--- config.mk ---
export PLATFORM = asap7
export DESIGN_NAME = proc_test_sequencer
export DESIGN_NICKNAME = d
export VERILOG_FILES = /design/src/rtl/proc_test_pkg.sv /design/src/rtl/tb_cycle_counter.sv /design/src/rtl/proc_test_sequencer.sv
export SDC_FILE = /design/constraint.sdc
export NUM_CORES = 1
export LEC_CHECK = 0
export BUFFER_PORTS_ARGS = -buffer_cell BUFx2_ASAP7_75t_R
export CORE_MARGIN = 1.2
export CORE_UTILIZATION = 54
export CORNER = WC
export CTS_CLUSTER_SIZE = 14
export DETAILED_ROUTE_END_ITERATION = 7
export GPL_TIMING_DRIVEN = 0
export PLACE_DENSITY = 0.79
export REMOVE_ABC_BUFFERS = 1
export SYNTH_ARGS = -nofsm -noshare
export SYNTH_HDL_FRONTEND = slang
export SYNTH_SLANG_ARGS = --single-unit
--- constraint.sdc ---
# times in ps, capacitances in fF
create_clock -name clk -period 770 [get_ports clk]
set_input_delay 115.5 -clock clk [delete_from_list [all_inputs] [get_ports clk]]
set_output_delay 115.5 -clock clk [all_outputs]
set_load 1 [all_outputs]
--- src/rtl/proc_test_pkg.sv ---
// rtl/proc_test_pkg.sv - shared state encoding and fill-pattern default for the test sequencer
package proc_test_pkg;

   typedef enum logic [2:0] {
      S_IDLE,
      S_INIT,
      S_HOLD,
      S_RUN,
      S_CHECK,
      S_DONE
   } state_t;

   localparam logic [31:0] INIT_PATTERN_DEFAULT = 32'hcafebabe;

endpackage

--- src/rtl/tb_cycle_counter.sv ---
// rtl/tb_cycle_counter.sv - loadable 16-bit down-counter with zero flag
module tb_cycle_counter (
   input  logic        clk,
   input  logic        reset,
   input  logic        load,
   input  logic [15:0] load_value,
   input  logic        en,
   output logic        zero
);

   logic [15:0] count;

   // Stops at zero rather than wrapping, so an idle enable is harmless.
   always_ff @(posedge clk) begin
      if (reset) begin
         count <= '0;
      end else if (load) begin
         count <= load_value;
      end else if (en && (count != '0)) begin
         count <= count - 16'd1;
      end
   end

   assign zero = (count == '0);

endmodule

--- src/rtl/proc_test_sequencer.sv ---
// rtl/proc_test_sequencer.sv - init / reset-hold / run / register-check sequencer for a processor under test
module proc_test_sequencer
   import proc_test_pkg::*;
#(
   parameter int          DATA_W       = 32,
   parameter int          NREG         = 32,
   parameter int          RESET_CYCLES = 2,
   parameter logic [31:0] INIT_PATTERN = INIT_PATTERN_DEFAULT,
   localparam int         ADDR_W       = $clog2(NREG)
) (
   input  logic              clk,
   input  logic              reset,
   input  logic              start,
   input  logic [15:0]       run_cycles,
   input  logic              stop_on_fail,
   output logic              proc_reset,
   output logic              reg_we,
   output logic [ADDR_W-1:0] reg_addr,
   output logic [DATA_W-1:0] reg_wdata,
   input  logic [DATA_W-1:0] reg_rdata,
   input  logic [DATA_W-1:0] exp_data,
   output logic              busy,
   output logic              done,
   output logic              pass,
   output logic [ADDR_W-1:0] fail_idx,
   output logic [DATA_W-1:0] fail_act,
   output logic [DATA_W-1:0] fail_exp,
   output logic [ADDR_W:0]   mismatch_count
);

   localparam logic [ADDR_W-1:0] LAST_ADDR = ADDR_W'(NREG - 1);
   localparam logic [ADDR_W:0]   MAX_COUNT = (ADDR_W + 1)'(NREG - 1);

   state_t            state, state_next;
   logic [ADDR_W-1:0] addr;
   logic [15:0]       run_q;
   logic              stop_q;
   logic              start_ok, mismatch, last_addr, done_stay;
   logic              cnt_load, cnt_en, cnt_zero;
   logic [15:0]       cnt_value;

   assign start_ok  = start && ((state == S_IDLE) || (state == S_DONE));
   assign mismatch  = (state == S_CHECK) && (reg_rdata != exp_data);
   assign last_addr = (addr == LAST_ADDR);
   assign done_stay = (state == S_DONE) && (state_next == S_DONE);
   assign reg_addr  = addr;
   assign reg_wdata = DATA_W'(INIT_PATTERN);

   // Counter is preloaded with length-1 so the zero flag marks the last cycle of HOLD/RUN.
   assign cnt_load  = ((state == S_INIT) && last_addr) || ((state == S_HOLD) && cnt_zero);
   assign cnt_value = (state == S_INIT) ? 16'(RESET_CYCLES - 1) : (run_q - 16'd1);
   assign cnt_en    = (state == S_HOLD) || (state == S_RUN);

   tb_cycle_counter u_cycle_counter (
      .clk        (clk),
      .reset      (reset),
      .load       (cnt_load),
      .load_value (cnt_value),
      .en         (cnt_en),
      .zero       (cnt_zero)
   );

   always_ff @(posedge clk) begin
      if (reset) begin
         state <= S_IDLE;
      end else begin
         state <= state_next;
      end
   end

   always_comb begin
      state_next = state;
      case (state)
         S_IDLE, S_DONE: if (start) state_next = S_INIT;
         S_INIT:         if (last_addr) state_next = S_HOLD;
         S_HOLD:         if (cnt_zero) state_next = (run_q == '0) ? S_CHECK : S_RUN;
         S_RUN:          if (cnt_zero) state_next = S_CHECK;
         S_CHECK:        if ((mismatch && stop_q) || last_addr) state_next = S_DONE;
         default:        state_next = S_IDLE;
      endcase
   end

   always_comb begin
      busy       = 1'b0;
      proc_reset = 1'b1;
      reg_we     = 1'b0;
      case (state)
         S_INIT: begin
            busy   = 1'b1;
            reg_we = 1'b1;
         end
         S_HOLD, S_CHECK: busy = 1'b1;
         S_RUN: begin
            busy       = 1'b1;
            proc_reset = 1'b0;
         end
         default: ;
      endcase
   end

   always_ff @(posedge clk) begin
      if (reset) begin
         addr           <= '0;
         run_q          <= '0;
         stop_q         <= 1'b0;
         fail_idx       <= '0;
         fail_act       <= '0;
         fail_exp       <= '0;
         mismatch_count <= '0;
         done           <= 1'b0;
         pass           <= 1'b0;
      end else begin
         done <= done_stay;
         pass <= done_stay && (mismatch_count == '0);
         if (start_ok) begin
            run_q          <= run_cycles;
            stop_q         <= stop_on_fail;
            fail_idx       <= '0;
            fail_act       <= '0;
            fail_exp       <= '0;
            mismatch_count <= '0;
            addr           <= ADDR_W'(1);
         end else if (state == S_INIT) begin
            addr <= last_addr ? '0 : addr + ADDR_W'(1);
         end else if (state_next == S_CHECK && state != S_CHECK) begin
            addr <= ADDR_W'(1);
         end else if (state == S_CHECK) begin
            addr <= (state_next == S_DONE) ? '0 : addr + ADDR_W'(1);
            if (mismatch) begin
               if (mismatch_count != MAX_COUNT) mismatch_count <= mismatch_count + (ADDR_W + 1)'(1);
               if (mismatch_count == '0) begin
                  fail_idx <= addr;
                  fail_act <= reg_rdata;
                  fail_exp <= exp_data;
               end
            end
         end
      end
   end

endmodule

Word-level counts from Yosys, hierarchy flattened
Index checks and enable logic that the tools add are counted.

word-level totals
  logic and storage cells = 74
  register bits after elaboration = 118
  bits of input ports = 84
  output and inout port bits = 117

cells by class
  reductions and logical operators = 26
  bitwise gates (word level) = 2
  eq/ne operators = 11
  add/subtract/negate cells = 4
  muxes and demuxes = 19

operators with widths
  cell                     count
  $mux W16                 3
  $logic_not A16 Y1        2
  $ne A32 B32 Y1           1
  $sub A16 B1 Y16 const B  2
  $mux W5                  5
  $mux W3                  6
  $reduce_bool A16 Y1      1
  $pmux W3 S5              1
  $eq A3 B3 Y1 const B     4
  $reduce_and A5 Y1        2
  $logic_and A1 B1 Y1      9
  $add A6 B1 Y6 const B    1
  $eq A3 B2 Y1 const B     2
  $logic_not A6 Y1         1
  $ne A6 B5 Y1 const B     1
  $add A5 B1 Y5 const B    1
  $eq A5 B5 Y1 const B     1
  $logic_or A1 B1 Y1       4
  $mux W1                  4
  $reduce_bool A4 Y1       1
  $reduce_or A2 Y1         2
  $reduce_or A4 Y1         1
  $eq A3 B1 Y1 const B     1
  $logic_not A3 Y1         1
  other kinds (4)          5

Longest topological paths before layout
Gate-level depths: netlist of the first run.

  depth after elaboration = 12
  gate-level depth with buffers = 11
  gate-level depth less buffers = 8

Cells and area by module
A second synthesis of the first run with hierarchy kept.

second synthesis, totals
  cell total of the unflattened synthesis = 835
  area, all modules = 105.705 um^2

modules (own cells, without submodules)
  module               seq. area each (um^2)  area an instance (um^2)  instances  cells each
  proc_test_sequencer  29.743                 88.413                   1          690
  tb_cycle_counter     4.666                  17.292                   1          145

Least setup slack after synthesis of the first run
No wires, ideal clock.

  path type = input -> register
  start point = in reg_rdata[19]
  end point = reg fail_act[10]
  setup slack = 182.3 ps
  setup time = 27.3 ps
  cell stages on the path = 10
  required time = 742.7 ps
  arrival time = 560.4 ps
  path buffers = 3
  path through = XOR2x2 > OR4x1 > OR5x1 > OR4x1 > NAND2x2 > OR2x6 > BUFx6f > BUFx2 > OA211x2 > BUFx3

between the ends
  word-level cells in the longest chain between the ends = 10

RTL lines
  item                           line                        text
  start, declared                proc_test_sequencer.sv:20   input logic [DATA_W-1:0] reg_rdata,
  $ne A32 B32 Y1 *               proc_test_sequencer.sv:43   assign mismatch = (state == S_CHECK) && (reg_rdata != exp_data);
  $logic_and A1 B1 Y1 *          proc_test_sequencer.sv:43
  $logic_and A1 B1 Y1            proc_test_sequencer.sv:78   S_CHECK: if ((mismatch && stop_q) || last_addr) state_next = S_DONE;
  $logic_or A1 B1 Y1             proc_test_sequencer.sv:78
  $mux W3                        proc_test_sequencer.sv:78
  $pmux W3 S5                    proc_test_sequencer.sv:73   case (state)
  $eq A3 B3 Y1                   proc_test_sequencer.sv:125  end else if (state_next == S_CHECK && state != S_CHECK) begin
  $logic_and A1 B1 Y1            proc_test_sequencer.sv:125
  $not A1 Y1 (no line)           n/a
  $reduce_and A5 Y1 (no line) *  n/a
  end signal, assigned           proc_test_sequencer.sv:133  fail_act <= reg_rdata;
  end, declared                  proc_test_sequencer.sv:26   output logic [DATA_W-1:0] fail_act,

Mark *: on every way between the ends. The rest lies on a longest branch, timed or not.
A chain may end at the register's enable or synchronous reset.

Worst setup path in the final report of the first run
  start point = reg u_cycle_counter.count[0]
  end point = reg u_cycle_counter.count[6]

between the ends
  word-level cells in the longest chain between the ends = 4
  elaborated cells on any way between the ends = 9
  those cells by class = 1 x add/sub; 2 x mux; 6 x reduce/logical

RTL lines
  item                                                                     line                    text
  start, declared                                                          tb_cycle_counter.sv:11  logic [15:0] count;
  start signal, assigned                                                   tb_cycle_counter.sv:18  count <= load_value;
  start signal, assigned                                                   tb_cycle_counter.sv:20  count <= count - 16'd1;
  parallel branches: the longest is 4 deep, another holds $sub A16 B1 Y16  n/a

Several ways; the timed one is not identified. The select of a mux whose other input is x is not followed.

==> metrics.yaml, run 1 <==
status:
  status: "complete, no violations"
cells_and_area:
  final_net_count: 933
  nFillCells: 935
  post-route-util_pct: 60.4
  drive_above_1_share_pct: 44.5
  diodes: 0
  fin_cells: 958
  area_growth_pct: 9.84
clocking:
  h-tree-depth: 4
  clk_path_buf_depth: 2
  insertion_delay_ps: 123
  cts_tree: "done"
  clock-sinks: 118
  path_clk_slew_ps: 21
  root_buffer: "BUFx4"
  cts_buffers: 17
  cts_setup_buffers: 0
  cts_resized: 0
  postCtsHoldBufs: 0
floorplanning:
  start_util_pct: 55.0
  fp.dieH_microns: 15.8
  die-area_sq_um: 250
  rows: 49
  core-area_sq_um: 176
  io_pins: 201
  die_w_microns: 15.8
placement:
  post-place-cells: 926
  gp_congestion: 0.543
  hpwl_microns: 1330
  port_buffers: 168
  dp_slack_ps: 47.6
sta:
  finalHoldViolations: 0
  final.setup_skew_ps: 9.36
  rsz0062_at_grt: "false"
  setup-violations-final: 0
  maxSlewHeadroom_pct: 15.7
  period_minus_slack_ps: 666
  fin_crit_sh_pct: 86.6
  fmax_mhz: 1500
  tightest_slew_ps: 270
  slew_violations: 0
  worst_slack_ps: 104
  hold_ws_ps: 43.7
pwr:
  leakage_nw: 1570
  cellPowerDensity_nw_per_um2: 3240
  report.power.total_mw: 0.345
  peakVddDrop_uv: 1270
yosys:
  yosysMostFrequentCell: "DFFHQNx1"
  synth_top_cell_area_share_pct: 35.5
  synthCells: 786
  yosysUniqueCellTypes: 36
  synth.avg_cell_area_sq_um: 0.123
  ys_ff_latch: 118
  ys.flop_type: "DFFHQNx1"
  yosysTopAreaCell: "DFFHQNx1"
  yosys_warnings: 1
  yosys-top-cells-area: "DFFHQNx1, OA211x2, NAND2x1"
  yosysSeqAreaShare_pct: 35.5
  synth_common_cells: "DFFHQNx1, INVx1, NAND2x1"
  syn_area_sq_um: 97.0
  async_flop_share_pct: 0
routing:
  drc: 0
  wl_per_cell_microns: 1.85
  viasPerCell: 6.61
  wl_m4_microns: 262
  route.top_layer_used: "M5"
  vias: 6331
  first_pass_iters: 4
  drt_iter0_drc: 197
  drtAntennaViolNets: 0
  wl_m3_microns: 742
  wl_m2_microns: 684
  routed_wl_microns: 1770
global_route:
  grtUsageTotal_pct: 8.49
  grt_max_degree: 139
  grt_pass1_wl_microns: 2750
  grt_pass1_vias: 5737
  grt_remaining_overflow: 0
worst_setup_path:
  r2r_cells: 7
  worstPathArrival_ps: 765
  end_kind: "flip-flop"
  r2r_slack_ps: 104
  crit_required_ps: 868
  r2r_start: "u_cycle_counter.count[0]$_SDFFE_PP0P_"
  startpoint_type: "flip-flop"
  worst-setup-path-type: "flip-flop to flip-flop"
  r2r-end: "u_cycle_counter.count[6]$_SDFFE_PP0P_"
  crit_start: "u_cycle_counter.count[0]$_SDFFE_PP0P_"
  worstPathMaxFanout: 22
min_path:
  worstHoldStart: "run_cycles[14]"
  hold_end: "run_q[14]$_SDFFE_PP0P_"
  hold_class: "primary input to flip-flop"
  whs_path_depth: 2
flow_run:
  cap_viol_max_count: 0
-- worst max path at each step --
stage | to | slack (ps)
floorplan | reg_addr[1]$_SDFFE_PP0P_ | 102
global placement | reg_addr[1]$_SDFFE_PP0P_ | -21
detailed placement | fail_act[7]$_SDFFE_PP0P_ | 48
CTS | u_cycle_counter.count[6]$_SDFFE_PP0P_ | 104
global route | u_cycle_counter.count[6]$_SDFFE_PP0P_ | 82
finish | u_cycle_counter.count[6]$_SDFFE_PP0P_ | 104
-- cell usage in the layout (no fill, tap or decap), types with 2 or more instances in the layout --
| cell | synthesis | final |
|---|---|---|
| TIEHIx1 | 1 | 22 |
| OR2x2 | 3 | 3 |
| AND2x2 | 16 | 16 |
| BUFx12f | 7 | 2 |
| XNOR2x2 | 17 | 17 |
| OAI21x1 | 9 | 9 |
| AOI22x1 | 3 | 3 |
| AND4x1 | 13 | 13 |
| DFFHQNx1 | 118 | 118 |
| BUFx24 | 0 | 3 |
| AND3x1 | 22 | 22 |
| BUFx6f | 1 | 4 |
| INVx3 | 0 | 5 |
| AO21x1 | 21 | 21 |
| OR5x1 | 6 | 6 |
| BUFx10 | 0 | 19 |
| INVx1 | 103 | 103 |
| NOR2x1 | 11 | 11 |
| AO221x1 | 4 | 4 |
| OA21x2 | 16 | 16 |
| TIELOx1 | 1 | 10 |
| OR4x1 | 8 | 8 |
| XOR2x2 | 32 | 32 |
| AOI21x1 | 10 | 10 |
| NAND2x1 | 95 | 95 |
| BUFx2 | 93 | 168 |
| OA211x2 | 90 | 90 |
| AOI211x1 | 2 | 2 |
| AND5x1 | 6 | 6 |
| BUFx4f | 0 | 4 |
| AO32x1 | 4 | 4 |
| NAND3x1 | 2 | 2 |
| OR3x1 | 5 | 5 |
-- power breakdown --
part	leakage [nW]	switching, mW	internal, mW
sequential	301	0.00296	0.146
combinational	1160	0.0140	0.0195
clock	105	0.0572	0.104
-- metal layers --
layer | track usage [%] | up-vias
M1 | - | 2578
M5 | 3.09 | 0
M7 | 0 | -
M3 | 14.6 | 408
M4 | 4.21 | 82
M2 | 20.0 | 3263
M6 | 0 | 0
-- logic make-up (layout without fill, tap and decap cells) --
family | Yosys count | count (layout) | synth area share [%]
compound gates | 162 | 162 | 19.0
other cells | 2 | 32 | 0.0901
xor+xnor | 49 | 49 | 8.10
simple gates | 190 | 190 | 18.2
buf+inv | 265 | 309 | 19.2
flops | 118 | 118 | 35.5
-- sequential cells by signal (all words and copies together), names as in the netlist, 3 cells and up --
name                   flops
run_q                     16
fail_idx                   5
reg_addr                   5
u_cycle_counter.count     16
mismatch_count             6
fail_exp                  32
fail_act                  32
state                      3
-- layout make-up --
cell class                      instances  area, sq um  share of cell area [%]
Multi-Input combinational cell        401         43.9                    41.2
Sequential cell                       118         34.4                    32.3
Timing Repair Buffer                  176         14.2                    13.3
Clock buffer                           25         4.88                    4.58
Inverter                              103         4.51                    4.23
Tap cell                               98         2.86                    2.68
Tie cell                               32         1.40                    1.31
Clock inverter                          5        0.365                   0.342
-- metrics by stage --
step	instance area (sq um)	TNS (ps)
3_5_place_dp	100	0
4_1_cts	106	0
5_1_grt	107	0
2_1_floorplan	84.3	0
3_3_place_gp	99.4	-71.6
6_report	107	0
-- worst max-delay path, stage by stage (launching register included) --
cell,delay (ps)
DFFHQNx1,102
AND4x1,98
AND4x1,67
AND5x1,136
OR2x2,124
OAI21x1,47
AO221x1,53
INVx1,14
(Power assumes the default switching activity.)
==> inputs of run 2 (changes only) <==
--- a/config.mk
+++ b/config.mk
@@ -5,14 +5,15 @@
 export SDC_FILE = /design/constraint.sdc
 export NUM_CORES = 1
 export LEC_CHECK = 0
+export ABC_AREA = 1
 export BUFFER_PORTS_ARGS = -buffer_cell BUFx2_ASAP7_75t_R
 export CORE_MARGIN = 1.2
-export CORE_UTILIZATION = 54
+export CORE_UTILIZATION = 55
 export CORNER = WC
 export CTS_CLUSTER_SIZE = 14
 export DETAILED_ROUTE_END_ITERATION = 7
 export GPL_TIMING_DRIVEN = 0
-export PLACE_DENSITY = 0.79
+export PLACE_DENSITY = 0.8
 export REMOVE_ABC_BUFFERS = 1
 export SYNTH_ARGS = -nofsm -noshare
 export SYNTH_HDL_FRONTEND = slang
==> run 2 against run 1 <==
Effect of this change:
- combinational power grew 20%
- sequential cell count is the same
- clock power grew 17%
- hold slack lost 7.6 ps
- wire length grew 8.4%
- synthesized area grew 3.0%
- non-clock buffer count grew 17
- maximum frequency shrank 6.1%
- die area grew 0.94%
- critical endpoint is now u_cycle_counter.count[4]$_SDFFE_PP0P_
- largest power group unchanged
==> metrics.yaml, run 2 <==
global_route:
  grt_max_degree: 31
  grt_pass1_wl_microns: 3030
  grt_remaining_overflow: 0
  grt_pass1_vias: 6494
  grtUsageTotal_pct: 9.39
floorplanning:
  start_util_pct: 56.4
  die-area_sq_um: 252
  rows: 49
  core-area_sq_um: 177
  fp.dieH_microns: 15.9
  die_w_microns: 15.9
  io_pins: 201
worst_setup_path:
  crit_chain: "AND3x4, NAND2x2, NOR2x2, NAND3x2, INVx4, NOR2x2, INVx2, NOR2x2, INVx2, AO21x1, AOI21x1"
  cpMostUsedCell: "NOR2x2"
  max_stage_delay_ps: 111
  r2r_cells: 11
  worst-setup-path-type: "flip-flop to flip-flop"
  r2r_start: "u_cycle_counter.count[0]$_SDFFE_PP0P_"
  r2r-end: "u_cycle_counter.count[4]$_SDFFE_PP0P_"
  worstPathArrival_ps: 805
  startpoint_type: "flip-flop"
  cp_slowest_cell: "DFFHQNx1"
  path_buf_inv: 3
  r2r_slack_ps: 60
  crit_required_ps: 865
  end_kind: "flip-flop"
  crit_family: "simple AND/OR/NAND/NOR gates"
  crit_start: "u_cycle_counter.count[0]$_SDFFE_PP0P_"
  worstPathMaxFanout: 17
cells_and_area:
  final_net_count: 1021
  final-seq-area_sq_um: 34.4
  nFillCells: 897
  multi_input_area_sq_um: 49.3
  reg_top3: "fail_act x32, fail_exp x32"
  drive_above_1_share_pct: 44.2
  layout_commonest_cell: "BUFx2"
  final_cell_mix: "BUFx2, NAND2x1, DFFHQNx1, INVx1, OA211x2"
  diodes: 0
  area_growth_pct: 15.3
clocking:
  h-tree-depth: 4
  insertion_delay_ps: 124
  cts_resized: 0
  cts_buffers: 17
  path_clk_slew_ps: 21
  clock-sinks: 118
  cts_setup_buffers: 0
  root_buffer: "BUFx4"
  clk_path_buf_depth: 2
  postCtsHoldBufs: 0
  cts_tree: "done"
routing:
  viasPerCell: 6.36
  wl_per_cell_microns: 1.83
  drc: 0
  routed_wl_microns: 1920
  drtAntennaViolNets: 0
  drt_iter0_drc: 144
  vias: 6670
  first_pass_iters: 4
sta:
  final.setup_skew_ps: 8.53
  tightest_slew_ps: 128
  period_minus_slack_ps: 710
  rsz0062_at_grt: "false"
  setup-violations-final: 0
  finalHoldViolations: 0
  slew_violations: 0
  worst_slack_ps: 60.3
  maxSlewHeadroom_pct: 60.1
  fmax_mhz: 1410
  fin_crit_sh_pct: 92.2
  tns_ps: 0
flow_run:
  cap_viol_max_count: 0
yosys:
  yosys_warnings: 1
  yosysSeqAreaShare_pct: 34.4
  yosysUniqueCellTypes: 34
  syn_area_sq_um: 99.9
  async_flop_share_pct: 0
  yosysTopAreaCell: "DFFHQNx1"
  synth_top_cell_area_share_pct: 34.4
  synthCells: 845
  synth_common_cells: "BUFx2, NAND2x1, DFFHQNx1"
  ys.flop_type: "DFFHQNx1"
  ys_ff_latch: 118
  yosys-top-cells-area: "DFFHQNx1, NAND2x1, BUFx2"
  synth.avg_cell_area_sq_um: 0.118
  yosysMostFrequentCell: "BUFx2"
pwr:
  p_seq_share_pct: 39.4
  report.power.total_mw: 0.378
  peakVddDrop_uv: 1400
  internal_power_mw: 0.293
  combPwrFrac_pct: 11.0
  swShare_pct: 22.1
  p_clk_share_pct: 49.6
  cellPowerDensity_nw_per_um2: 3280
  switchingPower_mw: 0.0835
  leakage_nw: 1670
min_path:
  hold_class: "primary input to flip-flop"
  worstHoldStart: "start"
  whs_path_depth: 3
  hold_end: "done$_SDFF_PP0_"
placement:
  gp_congestion: 0.547
  port_buffers: 168
  hpwl_microns: 1480
  dp_slack_ps: 67.1
status:
  status: "complete, no violations"
## run 2: changes by cell type in the layout (fill, tap and decap cells not counted), moves of 7 or more
cell,delta
AND4x1,-9
AOI21x1,+14
BUFx6f,+19
NAND2x1,+48
NOR2x1,+23
OA21x2,+8
OR4x1,-7
XNOR2x2,+19
XOR2x2,-24
## run 2: layout make-up
type	count	area share, %
Clock buffer	27	4.98
Clock inverter	5	0.392
Multi-Input combinational cell	462	42.8
Tie cell	32	1.21
Inverter	113	4.43
Sequential cell	118	29.9
Timing Repair Buffer	193	13.9
Tap cell	98	2.48
## run 2: cells by family after synthesis
logic type,after synthesis,share of synthesized area [%]
XOR/XNOR,44,7.06
AO/OA/AOI/OAI,175,19.6
buffers and inverters,263,16.2
AND/OR/NAND/NOR,243,22.6
other,2,0.0875
flip-flops,118,34.4
## run 2: worst max path at each step
stage | cells past startpoint | end
after floorplan | 8 | fail_act[0]$_SDFFE_PP0P_
after detailed placement | 16 | fail_act[29]$_SDFFE_PP0P_
after CTS | 11 | u_cycle_counter.count[4]$_SDFFE_PP0P_
after global placement | 9 | fail_act[29]$_SDFFE_PP0P_
after global routing | 11 | u_cycle_counter.count[4]$_SDFFE_PP0P_
final | 11 | u_cycle_counter.count[4]$_SDFFE_PP0P_
## run 2: per-stage QoR
| step | hold WS, ps | area [sq um] | instances | utilization [%] |
|---|---|---|---|---|
| finish | 36.1 | 115 | 1048 | 65.1 |
| global route | 31.6 | 115 | 1048 | 65.1 |
| CTS | 34.3 | 115 | 1045 | 64.8 |
| detailed placement | 84.0 | 109 | 1013 | 61.3 |
| global placement | 84.3 | 105 | 991 | 59.4 |
| floorplan | 80.6 | 90.2 | 725 | - |
## run 2: worst register-to-register path: cells and delay by family (launching register included)
kind,cells,stage delay [ps]
AND/OR/NAND/NOR,6,326
AO/OA/AOI/OAI,2,70
buffers and inverters,3,176
flip-flops,1,111
## run 2: power groups by stage
| stage | sequential, mW | combinational [mW] | clock (mW) |
|---|---|---|---|
| floorplan | 0.153 | 0.0288 | 0 |
| global placement | 0.153 | 0.0393 | 0 |
| detailed placement | 0.153 | 0.0411 | 0 |
| CTS | 0.149 | 0.0412 | 0.189 |
| global route | 0.149 | 0.0437 | 0.194 |
| finish | 0.149 | 0.0416 | 0.188 |
## run 2: per-layer routing
layer | share of wire, % | global-route usage [%] | routed length [microns]
M2 | 35 | 18.5 | 669
M3 | 43 | 16.6 | 819
M4 | 17 | 7.68 | 321
M5 | 5.9 | 3.91 | 113
M6 | 0 | 0 | 0
M7 | 0 | 0 | 0
